<file path="src/rtl/vrf_pkg.sv">
// Shared definitions for the VRF write-port scheduler: requester indices,
// FSM state type and default tuning parameters.
package vrf_pkg;

   localparam int unsigned REQ_LD   = 0;
   localparam int unsigned REQ_VALU = 1;
   localparam int unsigned REQ_TC   = 2;

   localparam int unsigned AGE_MAX_DEF   = 4;
   localparam int unsigned BURST_MAX_DEF = 8;

   typedef enum logic [0:0] {
      StIdle,
      StOwn
   } vrf_state_e;

endpackage

</file>
<file path="src/rtl/vrf_wr_sched_if.sv">
// Request/grant bundle between the VRF write-port requesters and the scheduler.
interface vrf_wr_sched_if #(
   parameter int unsigned NREQ = 3
) ();

   logic [NREQ-1:0] req;
   logic [NREQ-1:0] last;
   logic [NREQ-1:0] gnt;
   logic            busy;
   logic            preempt;

   modport master (
      output req,
      output last,
      input  gnt,
      input  busy,
      input  preempt
   );

   modport slave (
      input  req,
      input  last,
      output gnt,
      output busy,
      output preempt
   );

endinterface

</file>
<file path="src/rtl/vrf_prio_pick.sv">
// One-hot winner select: lowest-index starving requester, else fixed priority,
// ignoring requesters in the exclude mask.
module vrf_prio_pick #(
   parameter int unsigned NREQ    = 3,
   parameter int unsigned AW      = 3,
   parameter int unsigned AGE_MAX = 4
) (
   input  logic [NREQ-1:0]         req_i,
   input  logic [NREQ-1:0]         excl_i,
   input  logic [NREQ-1:0][AW-1:0] age_i,
   output logic [NREQ-1:0]         pick_o,
   output logic                    valid_o
);

   localparam logic [AW-1:0] AgeSat = AW'(AGE_MAX);

   logic [NREQ-1:0] cand;
   logic [NREQ-1:0] starve;
   logic [NREQ-1:0] pool;

   always_comb begin
      cand   = req_i & ~excl_i;
      starve = '0;
      for (int i = 0; i < int'(NREQ); i++) begin
         starve[i] = cand[i] && (age_i[i] == AgeSat);
      end
      pool    = (|starve) ? starve : cand;
      // Isolate the lowest set bit of the pool.
      pick_o  = pool & (~pool + NREQ'(1));
      valid_o = |cand;
   end

endmodule

</file>
<file path="src/rtl/vrf_wr_sched.sv">
// VRF write-port scheduler: one owner at a time, burst-limited under contention,
// starvation-aware arbitration with zero-bubble handoff.
module vrf_wr_sched
   import vrf_pkg::*;
#(
   parameter int unsigned NREQ      = 3,
   parameter int unsigned AGE_MAX   = AGE_MAX_DEF,
   parameter int unsigned BURST_MAX = BURST_MAX_DEF
) (
   input  logic           clk,
   input  logic           nrst,
   vrf_wr_sched_if.slave  bus
);

   localparam int unsigned AW = $clog2(AGE_MAX + 1);
   localparam int unsigned CW = $clog2(BURST_MAX + 1);
   localparam logic [AW-1:0] AgeSat    = AW'(AGE_MAX);
   localparam logic [CW-1:0] BurstSat  = CW'(BURST_MAX);
   localparam logic [CW-1:0] BurstLast = CW'(BURST_MAX - 1);

   vrf_state_e              state_q, state_d;
   logic [NREQ-1:0]         gnt_q, gnt_d;
   logic                    busy_q, busy_d;
   logic                    preempt_q, preempt_d;
   logic [CW-1:0]           cnt_q, cnt_d;
   logic [NREQ-1:0][AW-1:0] age_q, age_d;

   logic [NREQ-1:0] beat;
   logic [NREQ-1:0] excl;
   logic [NREQ-1:0] pick;
   logic            pick_vld;
   logic            own_beat;
   logic            own_last;
   logic            others;
   logic            burst_end;
   logic            rel;
   logic            arb;

   always_comb begin
      beat      = gnt_q & bus.req;
      own_beat  = |beat;
      own_last  = |(beat & bus.last);
      others    = |(bus.req & ~gnt_q);
      // cnt_q counts earlier beats, so this beat is the BURST_MAX-th one.
      burst_end = own_beat && others && (cnt_q >= BurstLast);
      rel       = (state_q == StOwn) && (own_last || !own_beat || burst_end);
      arb       = (state_q == StIdle) || rel;
      excl      = (state_q == StOwn) ? gnt_q : '0;
   end

   vrf_prio_pick #(
      .NREQ    (NREQ),
      .AW      (AW),
      .AGE_MAX (AGE_MAX)
   ) u_pick (
      .req_i   (bus.req),
      .excl_i  (excl),
      .age_i   (age_q),
      .pick_o  (pick),
      .valid_o (pick_vld)
   );

   always_comb begin
      state_d   = state_q;
      gnt_d     = gnt_q;
      cnt_d     = cnt_q;
      preempt_d = 1'b0;

      if (arb) begin
         cnt_d = '0;
         if (pick_vld) begin
            gnt_d   = pick;
            state_d = StOwn;
         end else if (state_q == StOwn && own_beat) begin
            // Sole requester finishing a burst keeps the port with a fresh count.
            gnt_d = gnt_q;
         end else begin
            gnt_d   = '0;
            state_d = StIdle;
         end
         preempt_d = rel && burst_end && !own_last;
      end else if (own_beat && cnt_q != BurstSat) begin
         cnt_d = cnt_q + CW'(1);
      end

      busy_d = |gnt_d;

      age_d = '0;
      for (int i = 0; i < int'(NREQ); i++) begin
         if (bus.req[i] && !gnt_q[i]) begin
            age_d[i] = (age_q[i] == AgeSat) ? AgeSat : age_q[i] + AW'(1);
         end
      end
   end

   always_ff @(posedge clk or negedge nrst) begin
      if (!nrst) begin
         state_q   <= StIdle;
         gnt_q     <= '0;
         busy_q    <= 1'b0;
         preempt_q <= 1'b0;
         cnt_q     <= '0;
         age_q     <= '0;
      end else begin
         state_q   <= state_d;
         gnt_q     <= gnt_d;
         busy_q    <= busy_d;
         preempt_q <= preempt_d;
         cnt_q     <= cnt_d;
         age_q     <= age_d;
      end
   end

   assign bus.gnt     = gnt_q;
   assign bus.busy    = busy_q;
   assign bus.preempt = preempt_q;

endmodule
</file>
<file path="src/flat_wrapper.sv">
// flat-port wrapper written by rule: the top's interface ports become plain ports
module vrf_wr_sched_flat import vrf_pkg::*;
#(
   parameter int unsigned NREQ      = 3,
   parameter int unsigned AGE_MAX   = AGE_MAX_DEF,
   parameter int unsigned BURST_MAX = BURST_MAX_DEF
)
  (clk, nrst, bus_req, bus_last, bus_gnt, bus_busy, bus_preempt);
  vrf_wr_sched_if #(.NREQ(NREQ)) bus_i ();
  input  logic clk;
  input  logic nrst;
  input wire logic [$bits(bus_i.req)-1:0] bus_req;
  input wire logic [$bits(bus_i.last)-1:0] bus_last;
  output wire logic [$bits(bus_i.gnt)-1:0] bus_gnt;
  output wire logic [$bits(bus_i.busy)-1:0] bus_busy;
  output wire logic [$bits(bus_i.preempt)-1:0] bus_preempt;
  assign bus_i.req = bus_req;
  assign bus_i.last = bus_last;
  assign bus_gnt = bus_i.gnt;
  assign bus_busy = bus_i.busy;
  assign bus_preempt = bus_i.preempt;
  vrf_wr_sched #(.NREQ(NREQ), .AGE_MAX(AGE_MAX), .BURST_MAX(BURST_MAX)) u_core (.clk(clk), .nrst(nrst), .bus(bus_i));
endmodule
</file>
<file path="config.mk">
export PLATFORM = asap7
export DESIGN_NAME = vrf_wr_sched_flat
export DESIGN_NICKNAME = d
export VERILOG_FILES = /design/src/rtl/vrf_pkg.sv /design/src/rtl/vrf_wr_sched_if.sv /design/src/rtl/vrf_prio_pick.sv /design/src/rtl/vrf_wr_sched.sv /design/src/flat_wrapper.sv
export SDC_FILE = /design/constraint.sdc
export NUM_CORES = 1
export LEC_CHECK = 0
export BUFFER_PORTS_ARGS = -buffer_cell BUFx2_ASAP7_75t_R
export CAP_MARGIN = 5
export CELL_PAD_IN_SITES_DETAIL_PLACEMENT = 1
export CELL_PAD_IN_SITES_GLOBAL_PLACEMENT = 1
export CORE_MARGIN = 1.5
export CORE_UTILIZATION = 51
export CORNER = BC
export CTS_BUF_LIST = BUFx4_ASAP7_75t_R BUFx8_ASAP7_75t_R BUFx16f_ASAP7_75t_R
export CTS_CLUSTER_SIZE = 24
export DETAILED_ROUTE_END_ITERATION = 6
export PLACE_DENSITY_LB_ADDON = 0.1
export SKIP_LAST_GASP = 1
export SYNTH_ARGS = -nofsm -noshare
export SYNTH_HDL_FRONTEND = slang
export SYNTH_SLANG_ARGS = --single-unit
</file>
<file path="constraint.sdc">
# times in ps, capacitances in fF
create_clock -name clk -period 340 [get_ports clk]
set_clock_uncertainty 5 [all_clocks]
set_input_delay 34 -clock clk [delete_from_list [all_inputs] [get_ports clk]]
set_output_delay 34 -clock clk [all_outputs]
set_load 10 [all_outputs]
</file>
# Word-level counts from Yosys, hierarchy flattened
# Cells that the tools add are included.
# Widths: inputs -> output; s select.
[totals]
ff_bits = 19
output_inout_bits = 5
[classes]
addsub = 5
reduce_logical = 29
bitwise = 9
mux = 16
n_lt_le_gt_ge = 1
n_eq_ne = 5
[op_table]
columns = ["op", "count"]
rows = [
  ["$mux 3", 11],
  ["$reduce_or 3->1", 6],
  ["$and 3x3->3", 5],
  ["$logic_and 1x1->1", 13],
  ["$add 3x1->3 const B", 4],
  ["$eq 3x3->1 const B", 3],
  ["$not 3->3", 3],
  ["$mux 4", 2],
  ["$logic_not 1->1", 5],
  ["$add 4x1->4 const B", 1],
  ["$ge 4x3->1 const B", 1],
  ["$ne 4x4->1 const B", 1],
  ["$logic_or 1x1->1", 3],
  ["$mux 1", 3],
  ["$ne 2x1->1 const B", 1],
  ["$reduce_and 2->1", 1],
  ["$reduce_bool 2->1", 1],
  ["$not 1->1", 1],
]

# Depth between registers and ports, before layout
# Gate-level depths: netlist of the first run.
[logic_depth]
word_depth = 12
depth_mapped = 8
mapped_depth_nobuf = 6

# Hierarchy
# Synthesis of the first run repeated with hierarchy kept, for this count alone.
[hier_totals]
hier_cells = 120
hier_area_um2 = 16.271
[by_module_without_submodules]
columns = ["module", "cells_per_inst", "instances", "area_per_inst_um2", "seq_area_each_um2"]
rows = [
  ["vrf_wr_sched", 98, 1, 14.216, 7.203],
  ["vrf_prio_pick", 22, 1, 2.056, 0.000],
]

# Worst setup path after synthesis of the first run
# No wires, ideal clock.
[synth_path]
path_type = "flip-flop to flip-flop"
from = "reg u_core.gnt_q[1] (netlist: u_core.bus.gnt[1])"
to = "reg u_core.busy_q (netlist: u_core.bus.busy)"
path_slack_ps = 105.0
path_stages_with_launch = 8
t_required_ps = 329.4
n_path_buf = 1
arrival_time_ps = 224.3
setup_time_ps = 5.6
synth_period_minus_slack_ps = 235.0
cell_sequence = "DFFASRHQNx1 INVx2 AO222x2 AND5x2 OR2x2 AO32x1 BUFx6f OR3x2"
[synth_via]
elab_chain_len = 12
elab_cells_between_ends = 29
cone_classes = "add/sub: 1; mux: 5; bitwise: 8; reduce/logical: 15"
[synth_rtl]
columns = ["element", "line", "text"]
rows = [
  ["start: declaration", "vrf_wr_sched.sv:22", "logic [NREQ-1:0] gnt_q, gnt_d;"],
  ["start signal: assignment", "vrf_wr_sched.sv:106", "gnt_q <= gnt_d;"],
  ["$mux 3", "vrf_wr_sched.sv:48", "excl = (state_q == StOwn) ? gnt_q : '0;"],
  ["$not 3->3", "vrf_prio_pick.sv:22", "cand = req_i & ~excl_i;"],
  ["$and 3x3->3", "vrf_prio_pick.sv:22", ""],
  ["$logic_and 1x1->1", "vrf_prio_pick.sv:25", "starve[i] = cand[i] && (age_i[i] == AgeSat);"],
  ["$reduce_or 3->1", "vrf_prio_pick.sv:27", "pool = (|starve) ? starve : cand;"],
  ["$mux 3", "vrf_prio_pick.sv:27", ""],
  ["$not 3->3", "vrf_prio_pick.sv:29", "pick_o = pool & (~pool + NREQ'(1));"],
  ["$add 3x1->3", "vrf_prio_pick.sv:29", ""],
  ["$and 3x3->3", "vrf_prio_pick.sv:29", ""],
  ["$mux 3", "vrf_wr_sched.sv:71", "if (pick_vld) begin"],
  ["$mux 3 *", "vrf_wr_sched.sv:69", "if (arb) begin"],
  ["named net u_core.gnt_d[2]", "vrf_wr_sched.sv:22", ""],
  ["$reduce_or 3->1 *", "vrf_wr_sched.sv:86", "busy_d = |gnt_d;"],
  ["named net u_core.busy_d", "vrf_wr_sched.sv:23", "logic busy_q, busy_d;"],
  ["end signal: assignment", "vrf_wr_sched.sv:107", "busy_q <= busy_d;"],
  ["end: declaration", "vrf_wr_sched.sv:23", ""],
]
# The timed path passes the listed nets; every way through them passes the cells marked *.
# A chain may end at the register's enable or synchronous reset.

# Worst setup path after layout of the first run
[layout_path]
from = "reg u_core.gnt_q[2] (netlist: u_core.bus.gnt[2])"
to = "reg u_core.busy_q (netlist: u_core.bus.busy)"
[layout_via]
elab_chain_len = 12
elab_cells_between_ends = 29
cone_classes = "add/sub: 1; mux: 5; bitwise: 8; reduce/logical: 15"
[layout_rtl]
columns = ["element", "line"]
rows = [
  ["$mux 3", "vrf_wr_sched.sv:48"],
  ["$not 3->3", "vrf_prio_pick.sv:22"],
  ["$and 3x3->3", "vrf_prio_pick.sv:22"],
  ["$logic_and 1x1->1", "vrf_prio_pick.sv:25"],
  ["$reduce_or 3->1", "vrf_prio_pick.sv:27"],
  ["$mux 3", "vrf_prio_pick.sv:27"],
  ["$not 3->3", "vrf_prio_pick.sv:29"],
  ["$add 3x1->3", "vrf_prio_pick.sv:29"],
  ["$and 3x3->3", "vrf_prio_pick.sv:29"],
  ["$mux 3", "vrf_wr_sched.sv:71"],
  ["$mux 3 *", "vrf_wr_sched.sv:69"],
  ["$reduce_or 3->1 *", "vrf_wr_sched.sv:86"],
  ["named net u_core.busy_d", "vrf_wr_sched.sv:23"],
]
# Marked as above.

==> flow_summary.yaml, run 1 <==
worst_setup_path:
  cp.buffers_inverters: 0
  cp_data_arrival_time_ps: 259
  critPathRequiredTime_ps: 361
  critPathTopFamily: "simple AND/OR/NAND/NOR gates"
  critPathKind: "reg -> reg"
  end_kind: "flop"
  slowest_delay_ps: 67
  cp_slowest_cell: "DFFASRHQNx1"
  crit_path_max_fanout: 8
  crit_path_start_kind: "flop"
  path_cells: "NAND2x1, AO22x2, AND5x2, OR2x2, AO32x1, OR3x2"
clock_network:
  cts_tree: "done"
  clkTransAtPathRegs_ps: 16
  cts_root_buf: "BUFx4"
  clockBufferDepth: 2
  cts_setup_buffers: 0
  numCtsBuffers: 3
  cts_htree_levels: 1
  clk_latency_ps: 38
  cts_sinks: 19
cells_and_area:
  design_area_um2: 18.21
  instances_no_fill: 166
  area_growth_pct: 17.72
  nets: 137
  layout-drive-gt1-share: 0.3125
  diodes: 0
  fillCellCount: 214
sta:
  slew_viol_final: 0
  worst_slew_pin_slew_ps: 63.63
  fin_crit_sh: 0.7010
  fmax_mhz: 4196
  rsz0062_at_grt: "false"
  finalHoldViolations: 0
  post-route-min-period_ps: 238.3
  relSlewSlack: 0.8012
  setup_viol: 0
  tns_ps: 0
  worst_slack_ps: 101.7
  whs_ps: 6.721
pwr:
  power_frac_comb: 0.450
  p_per_area_mw_per_mm2: 19730
  p_leak_nw: 8.157
  power_frac_clock: 0.151
  p_seq_frac: 0.399
  peakVddDrop_mv: 8.532
  switchingPower_w: 0.0001596
  switching_share: 0.4441
  power.internal_w: 0.0001997
route:
  dr.pass1.iters: 2
  vias: 1045
  drt-initial-drc-count: 35
  routed_wirelength_um: 289
  drc: 0
  wire_per_inst_um: 1.741
  avgViaCountPerCell: 6.295
  ant_nets: 0
place:
  dpl.hpwl_um: 224.3
  gp_congestion: 0.5241
  io_buffers: 12
  place_ws_ps: 109.1
  post_dp_cell_area_um2: 17.73
  dp.cells: 161
global_routing:
  grt_max_degree: 20
  grt_pass1_wl_um: 464
  gr-usage-all-layers: 0.05037
  overflow: 0
  grt_pass1_vias: 997
floorplanning:
  coreArea_um2: 27.98
  die_x_um: 8.507
  ioPinCount: 13
  rows: 19
  chipHeight_um: 8.507
  die_area_um2: 72.37
  start_util: 0.5529
run:
  drv_cap: 0
logic_synthesis:
  ys_seq_area_frac: 0.4656
  synth_top_flop_cell: "DFFASRHQNx1"
  synth_area_um2: 15.47
  netlist_instances: 97
  yosysUniqueCellTypes: 34
  synth_seq_cells: 19
  ys_warn_count: 1
  async_flop_share: 1.000
  avgSynthCellArea_um2: 0.1595
outcome:
  status: "finished, final reports clean"
min_path:
  hold_class: "in -> reg"
per-stage QoR:
step                        util  power [W]
final                     0.6509  0.0003593
after CTS                 0.6509  0.0003596
after global placement    0.6337  0.0003037
after global routing      0.6509  0.0003677
after floorplan                -  0.0002951
after detailed placement  0.6337  0.0003057
cells in the mapped netlist, types with 2 or more instances:
library cell / n / share of area
AND2x2: 3 / 0.017
AND3x1: 3 / 0.017
AND4x1: 8 / 0.053
AO32x1: 2 / 0.015
AOI22x1: 2 / 0.019
BUFx6f: 3 / 0.028
DFFASRHQNx1: 19 / 0.47
INVx1: 10 / 0.028
NAND2x1: 6 / 0.034
NAND3x1: 2 / 0.021
NOR2x1: 3 / 0.017
OA21x2: 3 / 0.020
OAI21x1: 4 / 0.030
OAI22x1: 2 / 0.019
OR3x1: 3 / 0.017
OR3x2: 3 / 0.020
XOR2x2: 4 / 0.041
power groups by stage:
stage	clock [W]	combinational (W)	sequential [W]
after floorplan	0	0.000163	0.000132
after global placement	0	0.000159	0.000145
after detailed placement	0	0.000161	0.000145
after CTS	0.0000541	0.000162	0.000143
after global routing	0.0000563	0.000166	0.000145
final	0.0000541	0.000162	0.000143
what timing repair did:
item                                    CTS  global route
endpoints found under the setup margin    0             0
resized for setup                         0             0
hold buffers                              1             0
endpoints found under the hold margin    19             0
path summary, 6_finish.rpt:
check | depth (start not counted) | to | startpoint | slack, ps
worst max-delay path | 6 | u_core.bus.busy | u_core.bus.gnt[2] | 102
worst min-delay path | 2 | u_core.age_q[6] | bus_req[2] | 7
worst max register to register | 6 | u_core.bus.busy | u_core.bus.gnt[2] | 102
worst min register to register | 2 | u_core.cnt_q[2] | u_core.cnt_q[2] | 48
max in group asynchronous | 2 | u_core.age_q[4] | nrst | 308
min in group asynchronous | 2 | u_core.bus.preempt | nrst | 8
layout make-up:
cell class	instances	area, um2	area share
timing repair buffer	13	0.9477	0.05204
multi-input combinational	60	6.998	0.3843
tie	19	0.8311	0.04564
inverter	13	0.7144	0.03923
clock buffer	4	0.4082	0.02242
sequential	19	7.203	0.3955
tap	38	1.108	0.06085
registers in the layout, indices dropped and copies added, names as in the netlist:
name	flops
u_core.age_q	9
u_core.bus.busy	1
u_core.bus.gnt	3
u_core.bus.preempt	1
u_core.cnt_q	4
u_core.state_q	1
per-layer routing:
metal  part of all wire  wire length (um)  vias up  global-route usage
M7                    0                 0        -                   0
M1                    -                 -      387                   -
M3                 0.52               149       58              0.1054
M4                0.066                19       12             0.01350
M5                0.035                10        0             0.01491
M6                    0                 0        0                   0
M2                 0.38               111      588              0.1102
cell usage in the layout, fill, tap and decap left out, types with 2 or more instances in the layout:
cell type and count:
DFFASRHQNx1 19, TIEHIx1 19, BUFx2 13, INVx1 10
AND4x1 8, NAND2x1 6, XOR2x2 4, OAI21x1 4
BUFx4 4, NOR2x1 3, AND3x1 3, OR3x2 3
OA21x2 3, AND2x2 3, OR3x1 3, NAND3x1 2
AOI22x1 2, OAI22x1 2, AO32x1 2
cell families after synthesis:
logic type,synth area share
flops,0.4656
other cells,0.002828
compound gates,0.1631
xor+xnor,0.05184
simple gates,0.2375
buf+inv,0.07917
Power figures use the tool's default switching activity.
==> run 2, diff against run 1 <==
--- a/config.mk
+++ b/config.mk
@@ -10,7 +10,7 @@
 export CELL_PAD_IN_SITES_DETAIL_PLACEMENT = 1
 export CELL_PAD_IN_SITES_GLOBAL_PLACEMENT = 1
 export CORE_MARGIN = 1.5
-export CORE_UTILIZATION = 51
+export CORE_UTILIZATION = 43
 export CORNER = BC
 export CTS_BUF_LIST = BUFx4_ASAP7_75t_R BUFx8_ASAP7_75t_R BUFx16f_ASAP7_75t_R
 export CTS_CLUSTER_SIZE = 24
==> constraint.sdc (replaced) <==
# times in ps, capacitances in fF
create_clock -name clk -period 200 [get_ports clk]
set_clock_uncertainty 5 [all_clocks]
set_input_delay 20 -clock clk [delete_from_list [all_inputs] [get_ports clk]]
set_output_delay 20 -clock clk [all_outputs]
set_load 10 [all_outputs]
==> flow_summary.yaml, run 2 (synthesis results as in run 1) <==
sta:
  slew_viol_final: 0
  finalHoldViolations: 0
  worst_slew_pin_slew_ps: 64.68
  relSlewSlack: 0.7979
  worst_slack_ps: -1.893
  post-route-min-period_ps: 201.9
  fmax_mhz: 4953
  setup_viol: 2
  fin_crit_sh: 1.009
  rsz0062_at_grt: "true"
floorplanning:
  chipHeight_um: 8.997
  die_x_um: 8.997
  rows: 21
  ioPinCount: 13
  start_util: 0.4593
  coreArea_um2: 33.68
  die_area_um2: 80.95
min_path:
  hold_class: "in -> reg"
  hold_end: "u_core.bus.preempt"
  whs_path_depth: 3
  min_from: "bus_last[2]"
route:
  avgViaCountPerCell: 5.859
  drt-initial-drc-count: 30
  routed_wirelength_um: 325
  drc: 0
  vias: 1166
  ant_nets: 0
  wl_m2_um: 117
  dr.pass1.iters: 2
  wire_per_inst_um: 1.633
  m3_wirelength_um: 173
  routed-wl-m4_um: 23
cells_and_area:
  final_cell_mix: "BUFx3, DFFASRHQNx1, TIEHIx1"
  largest_reg_flops: 9
  fillCellCount: 249
  top_register: "u_core.age_q"
  nets: 166
  final_common_cell: "BUFx3"
  diodes: 0
  layout-drive-gt1-share: 0.4395
  area_growth_pct: 35.06
worst_setup_path:
  end_kind: "flop"
  worstRegToRegCells: 7
  crit_path_start_kind: "flop"
  cp_data_arrival_time_ps: 233
  critPathKind: "reg -> reg"
  crit_path_max_fanout: 4
  reg2reg_from: "u_core.bus.gnt[1]"
  timing.rr.end: "u_core.bus.busy"
  critPathRequiredTime_ps: 231
  timing.reg2reg.setup_slack_ps: -2
pwr:
  report.power.total_w: 0.0007001
  power.internal_w: 0.0004072
  peakVddDrop_mv: 7.414
  switchingPower_w: 0.0002929
  power_frac_clock: 0.120
  p_leak_nw: 11.02
  switching_share: 0.4184
  p_seq_frac: 0.296
  power_frac_comb: 0.585
  p_per_area_mw_per_mm2: 33510
global_routing:
  grt_max_degree: 20
  grt_pass1_vias: 1206
  grt_pass1_wl_um: 551
  overflow: 0
  gr-usage-all-layers: 0.05430
outcome:
  violations: "negative setup slack"
  status: "finished with violations"
clock_network:
  cts_htree_levels: 1
  cts_tree: "done"
  numCtsBuffers: 3
  clkTransAtPathRegs_ps: 17
  cts_sinks: 19
  cts_resized: 0
  clk_latency_ps: 39
  cts_root_buf: "BUFx4"
  clockBufferDepth: 2
place:
  dpl.hpwl_um: 256.5
  place_ws_ps: -2.160
  gp_congestion: 0.4801
  io_buffers: 12
run:
  drv_cap: 0
==> run 2: cell count changes in the layout (fill, tap and decap cells not counted) <==
cell,previous run,this run
BUFx3,0,23
BUFx2,13,17
BUFx4,4,3
BUFx6f,0,2
INVx3,1,2
==> run 2: worst max-delay path: stages, from the launching register on <==
cell         delay, ps
DFFASRHQNx1         57
BUFx3               22
OA21x2              20
AND4x1              16
OAI22x1             15
AOI21x1             10
AO32x1              28
OR3x2               25
==> run 2: what timing repair did <==
item	in CTS	in global routing
pin swaps	5	3
setup buffers	5	0
hold buffers	5	0
setup endpoints to repair	2	2
endpoints found under the hold margin	27	0
==> run 2: metal layers <==
| metal | GRT usage | up-vias | share of wire |
|---|---|---|---|
| M7 | 0 | - | 0 |
| M1 | - | 445 | - |
| M2 | 0.1068 | 659 | 0.36 |
| M5 | 0.01946 | 0 | 0.031 |
| M3 | 0.1193 | 50 | 0.53 |
| M4 | 0.01771 | 12 | 0.071 |
| M6 | 0 | 0 | 0 |
==> run 2: cell type report <==
cell class              instances  area (um2)  share of cell area
well taps                      42       1.225             0.05862
multi-input cells              60       6.998              0.3350
clock inverters                 1     0.05832            0.002791
repair buffers                 42       3.543              0.1696
inverters                      13      0.7290             0.03489
tie cells                      19      0.8311             0.03978
flip-flops and latches         19       7.203              0.3447
clock buffers                   3      0.3062             0.01465
==> run 2: stage by stage <==
| stage | TNS (ps) | area, um2 | utilization | instances | hold slack [ps] |
|---|---|---|---|---|---|
| final | -3.435 | 20.89 | 0.6203 | 199 | 1.919 |
| after CTS | -3.604 | 20.89 | 0.6203 | 199 | 1.336 |
| after floorplan | -88.59 | 16.27 | - | 115 | -1.904 |
| after global placement | -1.081 | 19.73 | 0.5857 | 185 | 23.91 |
| after detailed placement | -3.658 | 19.73 | 0.5857 | 185 | 24.10 |
| after global routing | -8.911 | 20.89 | 0.6203 | 199 | 0.9807 |
==> run 2: power groups by stage <==
| stage | registers [W] | clock network [W] | logic (W) |
|---|---|---|---|
| 5_1_grt | 0.000210 | 0.0000888 | 0.000424 |
| 3_5_place_dp | 0.000210 | 0 | 0.000383 |
| 3_3_place_gp | 0.000210 | 0 | 0.000380 |
| 2_1_floorplan | 0.000226 | 0 | 0.000277 |
| 4_1_cts | 0.000207 | 0.0000850 | 0.000411 |
| 6_report | 0.000207 | 0.0000837 | 0.000409 |
==> run 2: how the worst max path moves through the flow <==
stage / start / end / slack [ps] / depth (start not counted)
3_5_place_dp: u_core.bus.gnt[1] / u_core.bus.busy / -2 / 7
6_report: u_core.bus.gnt[1] / u_core.bus.busy / -2 / 7
2_1_floorplan: u_core.bus.gnt[2] / u_core.bus.busy / -28 / 7
5_1_grt: u_core.bus.gnt[1] / u_core.bus.busy / -5 / 6
3_3_place_gp: u_core.bus.gnt[2] / u_core.state_q / -0.6 / 7
4_1_cts: u_core.bus.gnt[2] / u_core.bus.busy / -2 / 7
==> run 3, diff against run 2 <==
--- a/config.mk
+++ b/config.mk
@@ -15,7 +15,7 @@
 export CTS_BUF_LIST = BUFx4_ASAP7_75t_R BUFx8_ASAP7_75t_R BUFx16f_ASAP7_75t_R
 export CTS_CLUSTER_SIZE = 24
 export DETAILED_ROUTE_END_ITERATION = 6
-export PLACE_DENSITY_LB_ADDON = 0.1
+export PLACE_DENSITY = 0.75
 export SKIP_LAST_GASP = 1
 export SYNTH_ARGS = -nofsm -noshare
 export SYNTH_HDL_FRONTEND = slang
==> flow_summary.yaml, run 3 (synthesis results as in run 1) <==
outcome:
  status: "finished with violations"
  violations: "negative setup slack"
floorplanning:
  ioPinCount: 13
  die_area_um2: 80.95
  start_util: 0.4593
  die_x_um: 8.997
  coreArea_um2: 33.68
  chipHeight_um: 8.997
  rows: 21
worst_setup_path:
  worstRegToRegCells: 7
  reg2reg_from: "u_core.bus.gnt[2]"
  critPathTopFamily: "simple AND/OR/NAND/NOR gates"
  end_kind: "flop"
  timing.rr.end: "u_core.bus.busy"
  cp_data_arrival_time_ps: 239
  critPathRequiredTime_ps: 231
  crit_path_start_kind: "flop"
  slowest_delay_ps: 50
  path_cells: "BUFx6f, INVx8, AO222x2, AND5x2, OR2x2, AO32x1, OR3x2"
  timing.reg2reg.setup_slack_ps: -8
  critPathKind: "reg -> reg"
  cp.buffers_inverters: 2
  crit_path_max_fanout: 5
  cp_slowest_cell: "DFFASRHQNx1"
route:
  wire_per_inst_um: 1.712
  routed-wl-m4_um: 20
  m3_wirelength_um: 185
  dr.pass1.iters: 4
  drc: 0
  routed_wirelength_um: 339
  drt-initial-drc-count: 11
  avgViaCountPerCell: 5.763
  wl_m2_um: 121
  vias: 1141
  ant_nets: 0
pwr:
  switching_share: 0.4256
  switchingPower_w: 0.0002968
  power.internal_w: 0.0004006
  power_frac_comb: 0.568
  p_per_area_mw_per_mm2: 33540
  p_leak_nw: 10.90
  power_frac_clock: 0.123
  peakVddDrop_mv: 7.925
  p_seq_frac: 0.309
sta:
  relSlewSlack: 0.8069
  worst_slack_ps: -8.303
  fin_crit_sh: 1.042
  worst_slew_pin_slew_ps: 61.78
  slew_viol_final: 0
  setup_viol: 2
  rsz0062_at_grt: "true"
  post-route-min-period_ps: 208.3
  fmax_mhz: 4801
  tns_ps: -16.48
  whs_ps: 3.615
  finalHoldViolations: 0
clock_network:
  cts_tree: "done"
  cts_resized: 0
  numCtsBuffers: 3
  cts_root_buf: "BUFx4"
  clockBufferDepth: 2
  cts_htree_levels: 1
  cts_sinks: 19
  clkTransAtPathRegs_ps: 17
  clk_latency_ps: 39
place:
  dpl.hpwl_um: 266.4
  io_buffers: 12
  gp_congestion: 0.4899
cells_and_area:
  post-route-util: 0.6173
  final_common_cell: "BUFx3"
  nets: 165
  top_register: "u_core.age_q"
  area_growth_pct: 34.40
  diodes: 0
  layout-drive-gt1-share: 0.4359
  largest_reg_flops: 9
  final_cell_mix: "BUFx3, DFFASRHQNx1, TIEHIx1"
global_routing:
  overflow: 0
  grt_max_degree: 20
  grt_pass1_vias: 1212
  gr-usage-all-layers: 0.05520
  grt_pass1_wl_um: 558
min_path:
  min_from: "bus_req[2]"
  hold_end: "u_core.age_q[6]"
  hold_class: "in -> reg"
  whs_path_depth: 3
run:
  drv_cap: 0
==> run 3: cell count changes in the layout (fill, tap and decap cells not counted) <==
| cell | delta |
|---|---|
| BUFx2 | +1 |
| BUFx3 | -2 |
==> run 3: worst max path at each step <==
stage | from | to | slack [ps] | cells after the start
after global placement | u_core.bus.gnt[1] | u_core.bus.busy | -3 | 6
after global routing | u_core.bus.gnt[1] | u_core.bus.busy | -13 | 6
final | u_core.bus.gnt[2] | u_core.bus.busy | -8 | 7
after CTS | u_core.bus.gnt[2] | u_core.bus.busy | -7 | 7
after detailed placement | u_core.bus.gnt[2] | u_core.bus.busy | -5 | 7
after floorplan | u_core.bus.gnt[2] | u_core.bus.busy | -28 | 7
==> run 3: layer usage <==
| layer | global-route usage | up-vias | share of wire |
|---|---|---|---|
| M7 | 0 | - | 0 |
| M4 | 0.01250 | 10 | 0.059 |
| M5 | 0.01838 | 0 | 0.032 |
| M6 | 0 | 0 | 0 |
| M3 | 0.1285 | 44 | 0.55 |
| M1 | - | 443 | - |
| M2 | 0.1063 | 644 | 0.36 |
==> run 3: final cells by class <==
type,instances,area (um2)
fill,260,12.89
clock inverter,1,0.05832
inverter,13,0.7290
sequential,19,7.203
tap,42,1.225
tie,19,0.8311
timing repair buffer,41,3.441
clock buffer,3,0.3062
multi-input combinational,60,6.998
==> run 3: repair_timing <==
item                                    in CTS  in global routing
pin swaps                                    0                  6
hold endpoints to repair                    28                  0
setup buffers                                1                  2
hold buffers                                 6                  0
endpoints found under the setup margin       2                  2
==> run 3: tightest hold or removal path, cell delays in order <==
cell and delay (ps):
BUFx2 11, BUFx2 17, AND4x1 13
==> run 3: power groups by stage <==
stage / registers (W) / clock network, W / logic (W)
after floorplan: 0.000226 / 0 / 0.000277
after global placement: 0.000217 / 0 / 0.000373
after detailed placement: 0.000219 / 0 / 0.000379
after CTS: 0.000216 / 0.0000859 / 0.000388
after global routing: 0.000218 / 0.0000912 / 0.000411
final: 0.000215 / 0.0000860 / 0.000396
==> run 3: per-stage QoR <==
step | cells | setup WS, ps | cell area (um2) | total power, W
final | 198 | -8.303 | 20.79 | 0.0006973
after global routing | 198 | -12.87 | 20.79 | 0.0007202
after CTS | 196 | -7.100 | 20.62 | 0.0006905
after detailed placement | 185 | -4.999 | 19.73 | 0.0005987
after global placement | 185 | -2.716 | 19.73 | 0.0005896
after floorplan | 115 | -27.80 | 16.27 | 0.0005027
